## src/rtl/lut_coord_unpack.sv

```systemverilog
// Unpacks rectification LUT words into clamped source coordinates tagged with raster position,
// checks frame framing against ltlast and presents them through a two-entry skid buffer.
module lut_coord_unpack #(
    parameter  int IMG_W  = 640,
    parameter  int IMG_H  = 480,
    parameter  int XI_W   = 11,
    parameter  int YI_W   = 11,
    parameter  int F_W    = 5,
    localparam int DATA_W = 2*F_W + XI_W + YI_W
) (
    input  logic              clk,
    input  logic              rst,
    input  logic              ltvalid,
    input  logic [DATA_W-1:0] ltdata,
    input  logic              ltlast,
    output logic              ltready,
    output logic              cvalid,
    input  logic              cready,
    output logic [XI_W-1:0]   cx,
    output logic [F_W-1:0]    cfx,
    output logic [YI_W-1:0]   cy,
    output logic [F_W-1:0]    cfy,
    output logic              coob,
    output logic              clast_line,
    output logic              clast_frame,
    output logic              err_last,
    output logic              frame_done
);

    localparam int COL_W = (IMG_W > 1) ? $clog2(IMG_W) : 1;
    localparam int ROW_W = (IMG_H > 1) ? $clog2(IMG_H) : 1;
    localparam logic [XI_W-1:0]  X_MAX    = XI_W'(IMG_W - 1);
    localparam logic [YI_W-1:0]  Y_MAX    = YI_W'(IMG_H - 1);
    localparam logic [COL_W-1:0] COL_LAST = COL_W'(IMG_W - 1);
    localparam logic [ROW_W-1:0] ROW_LAST = ROW_W'(IMG_H - 1);

    typedef struct packed {
        logic [XI_W-1:0] x;
        logic [F_W-1:0]  fx;
        logic [YI_W-1:0] y;
        logic [F_W-1:0]  fy;
        logic            oob;
        logic            last_line;
        logic            last_frame;
    } beat_t;

    logic [XI_W-1:0]  x_int;
    logic [F_W-1:0]   x_frac;
    logic [YI_W-1:0]  y_int;
    logic [F_W-1:0]   y_frac;
    logic [COL_W-1:0] col;
    logic [ROW_W-1:0] row;
    logic             at_eol, frame_end, early_last, x_oob, y_oob;
    logic             accept, xfer;
    beat_t            in_beat, or_q, or_n, sr_q, sr_n;
    logic             or_v, or_v_n, sr_v, sr_v_n;

    assign {x_int, x_frac, y_int, y_frac} = ltdata;

    assign accept     = ltvalid & ltready;
    assign xfer       = or_v & cready;
    assign at_eol     = (col == COL_LAST);
    assign frame_end  = at_eol & (row == ROW_LAST);
    assign early_last = ltlast & ~frame_end;
    assign x_oob      = (x_int > X_MAX);
    assign y_oob      = (y_int > Y_MAX);

    // NOTE: every signal written in always_comb gets a default first, so no path can infer a latch.
    always_comb begin
        in_beat            = '0;
        in_beat.x          = x_oob ? X_MAX : x_int;
        in_beat.fx         = x_oob ? '0 : x_frac;
        in_beat.y          = y_oob ? Y_MAX : y_int;
        in_beat.fy         = y_oob ? '0 : y_frac;
        in_beat.oob        = x_oob | y_oob;
        // An early ltlast closes the line and frame on this beat so downstream resynchronises too.
        in_beat.last_line  = at_eol | early_last;
        in_beat.last_frame = frame_end | early_last;
    end

    // NOTE: sequential state is assigned with <= so every flop samples pre-edge values.
    always_ff @(posedge clk) begin
        if (rst) begin
            col      <= '0;
            row      <= '0;
            err_last <= 1'b0;
        end else if (accept) begin
            if (ltlast | frame_end) begin
                col <= '0;
                row <= '0;
            end else if (at_eol) begin
                col <= '0;
                row <= row + ROW_W'(1);
            end else begin
                col <= col + COL_W'(1);
            end
            if (ltlast ^ frame_end)
                err_last <= 1'b1;
        end
    end

    // Skid buffer: SR only ever fills while OR is stalled, and empties into OR on the next transfer.
    always_comb begin
        or_n   = or_q;
        or_v_n = or_v;
        sr_n   = sr_q;
        sr_v_n = sr_v;
        if (xfer) begin
            if (sr_v) begin
                or_n   = sr_q;
                sr_v_n = 1'b0;
            end else if (accept) begin
                or_n = in_beat;
            end else begin
                or_v_n = 1'b0;
            end
        end else if (accept) begin
            if (!or_v) begin
                or_n   = in_beat;
                or_v_n = 1'b1;
            end else begin
                sr_n   = in_beat;
                sr_v_n = 1'b1;
            end
        end
    end

    always_ff @(posedge clk) begin
        if (rst) begin
            or_v    <= 1'b0;
            sr_v    <= 1'b0;
            or_q    <= '0;
            ltready <= 1'b0;
        end else begin
            or_v    <= or_v_n;
            sr_v    <= sr_v_n;
            or_q    <= or_n;
            ltready <= ~sr_v_n;
        end
    end

    // NOTE: the skid payload is never observed without sr_v, so it needs no reset.
    always_ff @(posedge clk) begin
        sr_q <= sr_n;
    end

    assign cvalid      = or_v;
    assign cx          = or_q.x;
    assign cfx         = or_q.fx;
    assign cy          = or_q.y;
    assign cfy         = or_q.fy;
    assign coob        = or_q.oob;
    assign clast_line  = or_q.last_line;
    assign clast_frame = or_q.last_frame;
    assign frame_done  = or_v & cready & or_q.last_frame;

endmodule

```

## config.mk

```make
export PLATFORM = asap7
export DESIGN_NAME = lut_coord_unpack
export DESIGN_NICKNAME = d
export VERILOG_FILES = /design/src/rtl/lut_coord_unpack.sv
export SDC_FILE = /design/constraint.sdc
export NUM_CORES = 1
export LEC_CHECK = 0
export ABC_CLOCK_PERIOD_IN_PS = 550
export BUFFER_PORTS_ARGS = -buffer_cell BUFx2_ASAP7_75t_R
export CORE_AREA = 1.5 1.5 11.7 11.9
export CORNER = BC
export CTS_CLUSTER_DIAMETER = 10
export DETAILED_ROUTE_END_ITERATION = 8
export DIE_AREA = 0 0 13.2 13.4
export PLACE_DENSITY = 0.95
export SYNTH_ARGS = -nofsm -noshare
export SYNTH_HDL_FRONTEND = slang
export SYNTH_SLANG_ARGS = --single-unit
```

## constraint.sdc

```tcl
# times in ps, capacitances in fF
create_clock -name clk -period 550 [get_ports clk]
set_input_delay 110 -clock clk [delete_from_list [all_inputs] [get_ports clk]]
set_output_delay 110 -clock clk [all_outputs]
set_load 1 [all_outputs]
```

==> out/qor.yml, run 1 <==
cts:
  postCtsSetupRepairBufs: 0
  hold_buffers: 0
  insertion_delay_ps: 49
  cts_buffer_depth: 2
  cts.sinks: 88
  cts_buffers: 9
  cts-htree-levels: 3
  path_clk_slew_ps: 33
  cts-root-buf: "BUFx2"
  cts_tree: "built"
  cts_resized: 0
sta:
  hold_ws_ps: 35.5
  finalCritPeriodShare_pct: 51.0
  skew_ps: 4.29
  fmax_mhz: 3560
  hold_viol_final: 0
  slew_headroom_pct: 36.5
  worst_pin_slew_ps: 203
  setup-violations-final: 0
  rsz0062_at_grt: "no"
  min_period_ps: 281
  setup-tns-final_ps: 0
  maxSlewViolCount: 0
setup_path:
  critPathKind: "reg -> reg"
  reg2reg_depth: 5
  cp-end-kind: "flip-flop"
  r2r-start: "ltready"
  r2r-end: "cy[5]"
  start_kind: "flip-flop"
  cp.required_ps: 598
  critPathArrivalTime_ps: 329
  cp_max_fo: 34
  ff2ff_setup_slack_ps: 269
grt:
  busiest_layer: "M3"
  grt_util_m3_pct: 18.1
  use_m2_pct: 17.3
  grt.total_usage_pct: 8.44
  use_m4_pct: 3.09
  grt_pass1_wl_um: 1990
  grt_overflow: 0
  grt_pass1_vias: 4303
  grt_max_degree: 35
route:
  drtIter0Drc: 123
  first_pass_iters: 4
  routed_via_density: 7.23
  drc_errors: 0
  wl_per_cell_um: 1.96
  postRouteAntennaNets: 0
  drt-total-wl_um: 1240
  vias: 4572
floorplan:
  die_y_um: 13.4
  num_rows: 38
  initial_core_util_pct: 59.0
  core_area_sq_um: 104
  design.portCount: 76
  die_x_um: 13.2
  dieArea_sq_um: 177
yosys:
  ys_types: 31
  synth_adder_area_share_pct: 0
  ys_seq_area_share_pct: 41.8
  ys_warn_count: 1
  synth-simple-area-share_pct: 25.7
  synth-xor-area-share_pct: 1.04
  synth_comb_area_leader: "simple AND/OR/NAND/NOR gates"
  synth.avg_cell_area_sq_um: 0.124
  synth_area_leaders: "DFFHQNx1, OR3x1, OA211x2"
  syn_area_sq_um: 61.4
  yosysTopAreaCellShare_pct: 41.8
  async_flop_share_pct: 0
  synth_top_area_cell: "DFFHQNx1"
  syn_nets: 533
  syn_inst: 496
  synth-compound-area-share_pct: 21.8
  ys_ff_latch: 88
  synth_ff_type: "DFFHQNx1"
pwr:
  leakagePower_nw: 41.5
  power_density_mw_per_mm2: 7840
  ir_drop_mv: 2.22
place:
  dp_cells: 615
  dp_hpwl_um: 859
  gp_routability_congestion: 0.542
  io_buffers: 75
finish:
  fin_util_pct: 66.0
  instances_no_fill: 632
  seq_area_sq_um: 25.7
  layout_commonest_cell: "DFFHQNx1"
  drive_above_1_share_pct: 36.5
  num-nets-final: 588
  n_antenna_cell: 0
  area_growth_pct: 12.0
  multiInputGateArea_sq_um: 29.8
  nFillCells: 510
  layout_common_cells: "DFFHQNx1, BUFx2, INVx1"
min_path:
  holdPathStages: 1
  hold_class: "reg -> reg"
  min_to: "sr_q[21]"
  min_from: "sr_q[21]"
flow_run:
  drv_cap: 0
status:
  status: "completed"
worst max path at each step:
| stage | start | slack [ps] | endpoint | cells past startpoint |
|---|---|---|---|---|
| CTS | rst | 272 | row[8] | 4 |
| floorplan | ltdata[12] | 307 | cfy[3] | 6 |
| finish | ltready | 269 | cy[5] | 5 |
| global placement | rst | 215 | row[5] | 4 |
| detailed placement | rst | 213 | row[5] | 4 |
| global route | ltready | 264 | cy[5] | 5 |
through the flow:
step	setup slack, ps	power [mW]	instance area (sq um)
final	269	0.539	68.8
after floorplan	307	0.378	61.4
after detailed placement	213	0.400	66.6
after global routing	264	0.553	68.8
after global placement	215	0.398	66.6
after CTS	272	0.538	68.4
power by group:
group          internal (mW)  switching, mW  leakage, nW  total, mW
clock network         0.0575         0.0888         1.24      0.146
registers              0.284         0.0130         14.0      0.297
logic                 0.0501         0.0452         26.2     0.0954
total                  0.392          0.147         41.5      0.539
sequential cells by signal (all words and copies together), names as in the netlist:
signal / count
err_last: 1
cfx: 5
cvalid: 1
row: 9
sr_q: 32
clast_line: 1
coob: 1
col: 10
ltready: 1
cfy: 5
clast_frame: 1
sr_v: 1
cx: 10
cy: 10
kinds of logic after synthesis:
kind of cell,after synthesis
AND/OR/NAND/NOR,174
AO/OA/AOI/OAI,119
buffers and inverters,111
flip-flops,88
XOR/XNOR,4
metal layers:
layer / wire length [um] / up-vias
M1: - / 1790
M2: 418 / 2381
M3: 634 / 344
M4: 142 / 57
M5: 41 / 0
M6: 0 / 0
M7: 0 / -
worst max-delay path, stage by stage, from the launching register on:
cell and delay (ps):
DFFHQNx1 52, INVx1 26, NAND2x1 28, AO21x1 91, OR3x1 44, OA211x2 26
area by class of cell:
type | count | area share (%)
inverters | 79 | 5.03
clock inverters | 4 | 0.869
well taps | 76 | 3.22
multi-input cells | 297 | 43.3
flip-flops and latches | 88 | 37.3
repair buffers | 76 | 8.42
clock buffers | 12 | 1.80
synth_stat cells, drive strengths merged, types with 5 or more instances:
master / instances
OA211: 33
NOR2: 9
OR2: 10
AOI21: 13
INV: 79
AO21: 17
AND2: 29
OA21: 31
OR3: 58
BUF: 32
DFFHQN: 88
NAND2: 17
OAI21: 14
AOI211: 5
AND3: 31
OR4: 10
(Power assumes the default switching activity.)
==> inputs of run 2 (changes only) <==
==> config.mk (replaced) <==
export PLATFORM = asap7
export DESIGN_NAME = lut_coord_unpack
export DESIGN_NICKNAME = d
export VERILOG_FILES = /design/src/rtl/lut_coord_unpack.sv
export SDC_FILE = /design/constraint.sdc
export NUM_CORES = 1
export LEC_CHECK = 0
export ABC_CLOCK_PERIOD_IN_PS = 290
export BUFFER_PORTS_ARGS = -buffer_cell BUFx2_ASAP7_75t_R
export CORE_AREA = 1.5 1.5 12 12.2
export CORNER = BC
export CTS_CLUSTER_DIAMETER = 10
export DETAILED_ROUTE_END_ITERATION = 8
export DIE_AREA = 0 0 13.5 13.7
export PLACE_DENSITY = 0.92
export SYNTH_ARGS = -nofsm -noshare
export SYNTH_HDL_FRONTEND = slang
export SYNTH_SLANG_ARGS = --single-unit
==> constraint.sdc (replaced) <==
# times in ps, capacitances in fF
create_clock -name clk -period 290 [get_ports clk]
set_input_delay 58 -clock clk [delete_from_list [all_inputs] [get_ports clk]]
set_output_delay 58 -clock clk [all_outputs]
set_load 1 [all_outputs]
==> out/qor.yml, run 2 (synthesized netlist as in run 1, its figures left out) <==
route:
  drt-total-wl_um: 1220  # was 1240 um
  vias: 4540  # was 4572
  drc_errors: 0  # unchanged
  drtIter0Drc: 110  # was 123
  first_pass_iters: 3  # was 4
  wl_per_cell_um: 1.89  # was 1.96 um
  postRouteAntennaNets: 0  # unchanged
  routed_via_density: 7.06  # was 7.23
cts:
  postCtsSetupRepairBufs: 0  # unchanged
  cts.sinks: 88  # unchanged
  cts_buffers: 9  # unchanged
  cts_buffer_depth: 2  # unchanged
  cts_tree: "built"  # unchanged
  path_clk_slew_ps: 32  # was 33 ps
  insertion_delay_ps: 50  # was 49 ps
  cts_resized: 0  # unchanged
  hold_buffers: 0  # unchanged
  cts-htree-levels: 3  # unchanged
  cts-root-buf: "BUFx2"  # unchanged
finish:
  drive_above_1_share_pct: 37.5  # was 36.5%
  largest_reg_flops: 32  # unchanged
  nFillCells: 541  # was 510
  layout_commonest_cell: "DFFHQNx1"  # unchanged
  num-nets-final: 597  # was 588
  top_register: "sr_q"  # unchanged
  area_growth_pct: 13.4  # was 12.0%
  n_antenna_cell: 0  # unchanged
  seq_area_sq_um: 25.7  # unchanged
  layout_common_cells: "DFFHQNx1, BUFx2, INVx1"  # unchanged
  multiInputGateArea_sq_um: 29.8  # unchanged
setup_path:
  ff2ff_setup_slack_ps: 43  # was 269 ps
  cp-startpoint: "ltready"  # unchanged
  reg2reg_depth: 5  # unchanged
  critPathArrivalTime_ps: 284  # was 329 ps
  start_kind: "flip-flop"  # unchanged
  critPathKind: "reg -> reg"  # unchanged
  cp_max_fo: 25  # was 34
  r2r-start: "ltready"  # unchanged
  cp-end-kind: "flip-flop"  # unchanged
  cp.required_ps: 327  # was 598 ps
  cp-endpoint: "cx[9]"  # was cy[5]
  r2r-end: "cx[9]"  # was cy[5]
pwr:
  swShare_pct: 25.1  # was 27.3%
  p_int_mw: 0.806  # was 0.392 mW
  p_seq_share_pct: 52.3  # was 55.2%
  power_density_mw_per_mm2: 15500  # was 7840 mW/mm^2
  leakagePower_nw: 42.7  # was 41.5 nW
  ir_drop_mv: 6.30  # was 2.22 mV
  combinationalPowerShare_pct: 16.7  # was 17.7%
  switchingPower_mw: 0.271  # was 0.147 mW
  clkPwrFrac_pct: 31.0  # was 27.1%
  total_power_mw: 1.08  # was 0.539 mW
sta:
  hold_ws_ps: 27.3  # was 35.5 ps
  rsz0062_at_grt: "no"  # unchanged
  setup-tns-final_ps: 0  # unchanged
  slew_headroom_pct: 62.3  # was 36.5%
  skew_ps: 4.63  # was 4.29 ps
  maxSlewViolCount: 0  # unchanged
  worst_pin_slew_ps: 121  # was 203 ps
  finalCritPeriodShare_pct: 85.1  # was 51.0%
  hold_viol_final: 0  # unchanged
  fmax_mhz: 4050  # was 3560 MHz
  min_period_ps: 247  # was 281 ps
  setup-violations-final: 0  # unchanged
floorplan:
  die_y_um: 13.7  # was 13.4 um
  initial_core_util_pct: 55.7  # was 59.0%
  die_x_um: 13.5  # was 13.2 um
  design.portCount: 76  # unchanged
  core_area_sq_um: 110  # was 104 sq um
  dieArea_sq_um: 185  # was 177 sq um
  num_rows: 39  # was 38
grt:
  grt_max_degree: 33  # was 35
  grt_overflow: 0  # unchanged
  grt.total_usage_pct: 8.04  # was 8.44%
  grt_pass1_wl_um: 1970  # was 1990 um
  grt_pass1_vias: 4301  # was 4303
place:
  gp_routability_congestion: 0.554  # was 0.542
  io_buffers: 75  # unchanged
  dp_hpwl_um: 892  # was 859 um
flow_run:
  drv_cap: 0  # unchanged
min_path:
  hold_class: "in -> reg"  # was reg -> reg
status:
  status: "completed"  # unchanged
[run 2: worst min path at each step]
stage	from	to	slack (ps)	depth (start not counted)
3_5_place_dp	sr_q[21]	sr_q[21]	35	1
5_1_grt	ltdata[16]	sr_q[19]	24	4
4_1_cts	ltdata[16]	sr_q[19]	25	4
2_1_floorplan	sr_q[19]	sr_q[19]	33	1
3_3_place_gp	sr_q[21]	sr_q[21]	34	1
6_report	ltdata[16]	sr_q[19]	27	4
[run 2: metal layers]
metal / wire length, um / GRT usage [%] / vias up
M1: - / - / 1808
M2: 434 / 16.9 / 2387
M3: 598 / 16.2 / 284
M4: 129 / 3.00 / 61
M5: 54 / 3.14 / 0
M6: 0 / 0 / 0
M7: 0 / 0 / -
[run 2: layout make-up]
| cell class | count | area share, % |
|---|---|---|
| clock buffer | 14 | 2.81 |
| clock inverter | 2 | 0.209 |
| inverter | 79 | 4.96 |
| multi-input combinational | 297 | 42.8 |
| sequential | 88 | 36.9 |
| tap | 78 | 3.27 |
| timing repair buffer | 85 | 9.11 |
[run 2: power groups by stage]
| stage | combinational (mW) | clock (mW) | sequential (mW) |
|---|---|---|---|
| floorplan | 0.139 | 0 | 0.578 |
| global placement | 0.176 | 0 | 0.581 |
| detailed placement | 0.178 | 0 | 0.582 |
| CTS | 0.180 | 0.335 | 0.564 |
| global route | 0.188 | 0.348 | 0.566 |
| finish | 0.179 | 0.334 | 0.564 |
[run 2: per-stage QoR]
step | setup slack (ps) | cells | area, sq um | util [%]
final | 43.1 | 643 | 69.6 | 63.1
after global routing | 35.8 | 643 | 69.6 | 63.1
after CTS | 47.3 | 643 | 69.6 | 63.1
after detailed placement | 46.6 | 627 | 67.5 | 61.2
after global placement | 52.5 | 627 | 67.5 | 61.2
after floorplan | 58.2 | 496 | 61.4 | -
[run 2: critical path: stages (launching register included)]
cell and delay (ps):
DFFHQNx1 51, INVx1 21, NAND2x1 36, AOI21x1 57
OA211x2 54, AOI211x1 11
==> inputs of run 3 (changes only) <==
--- a/config.mk
+++ b/config.mk
@@ -5,13 +5,14 @@
 export SDC_FILE = /design/constraint.sdc
 export NUM_CORES = 1
 export LEC_CHECK = 0
+export ABC_AREA = 1
 export ABC_CLOCK_PERIOD_IN_PS = 290
 export BUFFER_PORTS_ARGS = -buffer_cell BUFx2_ASAP7_75t_R
-export CORE_AREA = 1.5 1.5 12 12.2
+export CORE_AREA = 1.5 1.5 12.1 12.3
 export CORNER = BC
 export CTS_CLUSTER_DIAMETER = 10
 export DETAILED_ROUTE_END_ITERATION = 8
-export DIE_AREA = 0 0 13.5 13.7
+export DIE_AREA = 0 0 13.6 13.8
 export PLACE_DENSITY = 0.92
 export SYNTH_ARGS = -nofsm -noshare
 export SYNTH_HDL_FRONTEND = slang
==> out/qor.yml, run 3 <==
flow_run:
  drv_cap: 0  # unchanged
setup_path:
  critPathArrivalTime_ps: 257  # was 284 ps
  cp-end-kind: "flip-flop"  # unchanged
  start_kind: "flip-flop"  # unchanged
  cp_cell_sequence: "NOR2x2 -> NAND2x2 -> NOR2x2 -> NAND2x2 -> OAI21x1 -> AOI21x1 -> INVx2 -> AOI21x1"  # was INVx1 -> NAND2x1 -> AOI21x1 -> OA211x2 -> AOI211x1
  critPathKind: "reg -> reg"  # unchanged
  crit_path_max_incr_delay_ps: 57  # about the same
  cp_max_fo: 8  # was 25
  slowest_stage: "DFFHQNx1"  # was AOI21x1
  cp.required_ps: 330  # was 327 ps
cts:
  cts-root-buf: "BUFx2"  # unchanged
  hold_buffers: 0  # unchanged
  path_clk_slew_ps: 31  # was 32 ps
  cts_buffer_depth: 2  # unchanged
  insertion_delay_ps: 49  # was 50 ps
  cts_tree: "built"  # unchanged
  cts_resized: 0  # unchanged
  cts_buffers: 9  # unchanged
  cts.sinks: 88  # unchanged
  postCtsSetupRepairBufs: 0  # unchanged
  cts-htree-levels: 3  # unchanged
grt:
  grt_pass1_vias: 4285  # was 4301
  grt_max_degree: 39  # was 33
  grt_pass1_wl_um: 1940  # was 1970 um
  grt_util_m3_pct: 16.0  # was 16.2%
  use_m4_pct: 2.73  # was 3.00%
  grt_overflow: 0  # unchanged
  busiest_layer: "M2"  # unchanged
  use_m2_pct: 16.6  # was 16.9%
  grt.total_usage_pct: 7.74  # was 8.04%
yosys:
  synth_area_leaders: "DFFHQNx1, AO21x1, OA21x2"  # was DFFHQNx1, OR3x1, OA211x2
  syn_nets: 553  # was 533
  ys_ff_latch: 88  # unchanged
  syn_area_sq_um: 62.7  # was 61.4 sq um
  synth_most_common_cell: "DFFHQNx1"  # unchanged
  ys_warn_count: 1  # unchanged
  synth.avg_cell_area_sq_um: 0.122  # was 0.124 sq um
  ys_seq_area_share_pct: 40.9  # was 41.8%
  syn_inst: 516  # was 496
  synth_ff_type: "DFFHQNx1"  # unchanged
  yosysTopAreaCellShare_pct: 40.9  # was 41.8%
  synth_top_area_cell: "DFFHQNx1"  # unchanged
  synth_common_cells: "DFFHQNx1, INVx1, AO21x1, OA21x2, AOI21x1"  # was DFFHQNx1, INVx1, OR3x1, OA211x2
  async_flop_share_pct: 0  # unchanged
  ys_types: 27  # was 31
route:
  drc_errors: 0  # unchanged
  wl_per_cell_um: 1.75  # was 1.89 um
  drt-total-wl_um: 1160  # was 1220 um
  drtIter0Drc: 82  # was 110
  vias: 4380  # was 4540
  postRouteAntennaNets: 0  # unchanged
  first_pass_iters: 4  # was 3
  routed_via_density: 6.60  # was 7.06
place:
  place_ws_ps: 56.6  # was 46.6 ps
  dp_hpwl_um: 863  # was 892 um
  dp_cells: 648  # was 627
  io_buffers: 75  # unchanged
  dpl-instance-area_sq_um: 69.0  # was 67.5 sq um
  gp_routability_congestion: 0.528  # was 0.554
floorplan:
  dieArea_sq_um: 188  # was 185 sq um
  initial_core_util_pct: 56.3  # was 55.7%
  die_y_um: 13.8  # was 13.7 um
  die_x_um: 13.6  # was 13.5 um
  design.portCount: 76  # unchanged
  num_rows: 39  # unchanged
  core_area_sq_um: 111  # was 110 sq um
sta:
  worst_pin_slew_ps: 104  # was 121 ps
  setup-violations-final: 0  # unchanged
  maxSlewViolCount: 0  # unchanged
  fin_ws_ps: 72.1  # was 43.1 ps
  rsz0062_at_grt: "no"  # unchanged
  min_period_ps: 218  # was 247 ps
  skew_ps: 4.86  # was 4.63 ps
  setup-tns-final_ps: 0  # unchanged
  hold_ws_ps: 29.8  # was 27.3 ps
  fmax_mhz: 4590  # was 4050 MHz
  finalCritPeriodShare_pct: 75.1  # was 85.1%
  hold_viol_final: 0  # unchanged
  slew_headroom_pct: 67.7  # was 62.3%
finish:
  top_register: "sr_q"  # unchanged
  layout_common_cells: "DFFHQNx1, BUFx2, INVx1"  # unchanged
  nFillCells: 550  # was 541
  instances_no_fill: 664  # was 643
  seq_area_sq_um: 25.7  # unchanged
  drive_above_1_share_pct: 30.2  # was 37.5%
  fin_util_pct: 63.5  # was 63.1%
  area_growth_pct: 12.9  # was 13.4%
  final_design_area_no_fill_sq_um: 70.8  # was 69.6 sq um
  largest_reg_flops: 32  # unchanged
  n_antenna_cell: 0  # unchanged
  multiInputGateArea_sq_um: 30.9  # was 29.8 sq um
  layout_commonest_cell: "DFFHQNx1"  # unchanged
  num-nets-final: 618  # was 597
pwr:
  power_density_mw_per_mm2: 14800  # was 15500 mW/mm^2
  ir_drop_mv: 5.79  # was 6.30 mV
  leakagePower_nw: 42.0  # was 42.7 nW
  total_power_mw: 1.05  # was 1.08 mW
status:
  status: "completed"  # unchanged
min_path:
  hold_class: "in -> reg"  # unchanged
[run 3: changes by cell type after synthesis, moves of 18 or more]
| cell | change |
|---|---|
| AO21x1 | +62 |
| OR3x1 | -55 |
| OA211x2 | -32 |
| AOI21x1 | +26 |
| NOR2x1 | +24 |
| AND2x2 | -18 |
| OA21x2 | +18 |
[run 3: cell type report]
cell class / count / area share [%]
Multi-Input combinational cell: 311 / 43.6
Sequential cell: 88 / 36.2
Timing Repair Buffer: 82 / 8.67
Inverter: 89 / 5.66
Tap cell: 78 / 3.21
Clock buffer: 16 / 2.61
[run 3: cell families (layout without fill, tap and decap cells)]
family	Yosys count	count (layout)	synth area share (%)
AO/OA/AOI/OAI	189	189	30.5
buffers and inverters	117	187	9.86
AND/OR/NAND/NOR	122	122	18.7
flip-flops	88	88	40.9
[run 3: path summary, 6_finish.rpt]
check                from  endpoint  slack, ps  depth (start not counted)
setup / recovery   row[0]    row[8]         72                          8
hold / removal    ltvalid    col[3]         30                          3
setup reg to reg   row[0]    row[8]         72                          8
hold reg to reg   sr_q[2]   sr_q[2]         36                          1
[run 3: power by group]
group / switching (mW) / internal (mW) / leakage, nW / total (mW)
Sequential: 0.0313 / 0.537 / 13.9 / 0.569
Clock: 0.153 / 0.152 / 1.48 / 0.304
Combinational: 0.0852 / 0.0898 / 26.6 / 0.175
Total: 0.269 / 0.779 / 42.0 / 1.05
[run 3: metal layers]
metal / wire length (um) / part of all wire, % / up-vias
M7: 0 / 0 / -
M1: - / - / 1800
M5: 44 / 3.8 / 0
M2: 417 / 36 / 2265
M4: 113 / 9.7 / 54
M6: 0 / 0 / 0
M3: 588 / 51 / 261
[run 3: worst max-delay path: cells and delay by family, from the launching register on]
kind / cells / cell delay [ps]
and+or+nand+nor: 4 / 71
AOI/OAI and AO/OA: 3 / 64
buffers and inverters: 1 / 14
DFF: 1 / 57
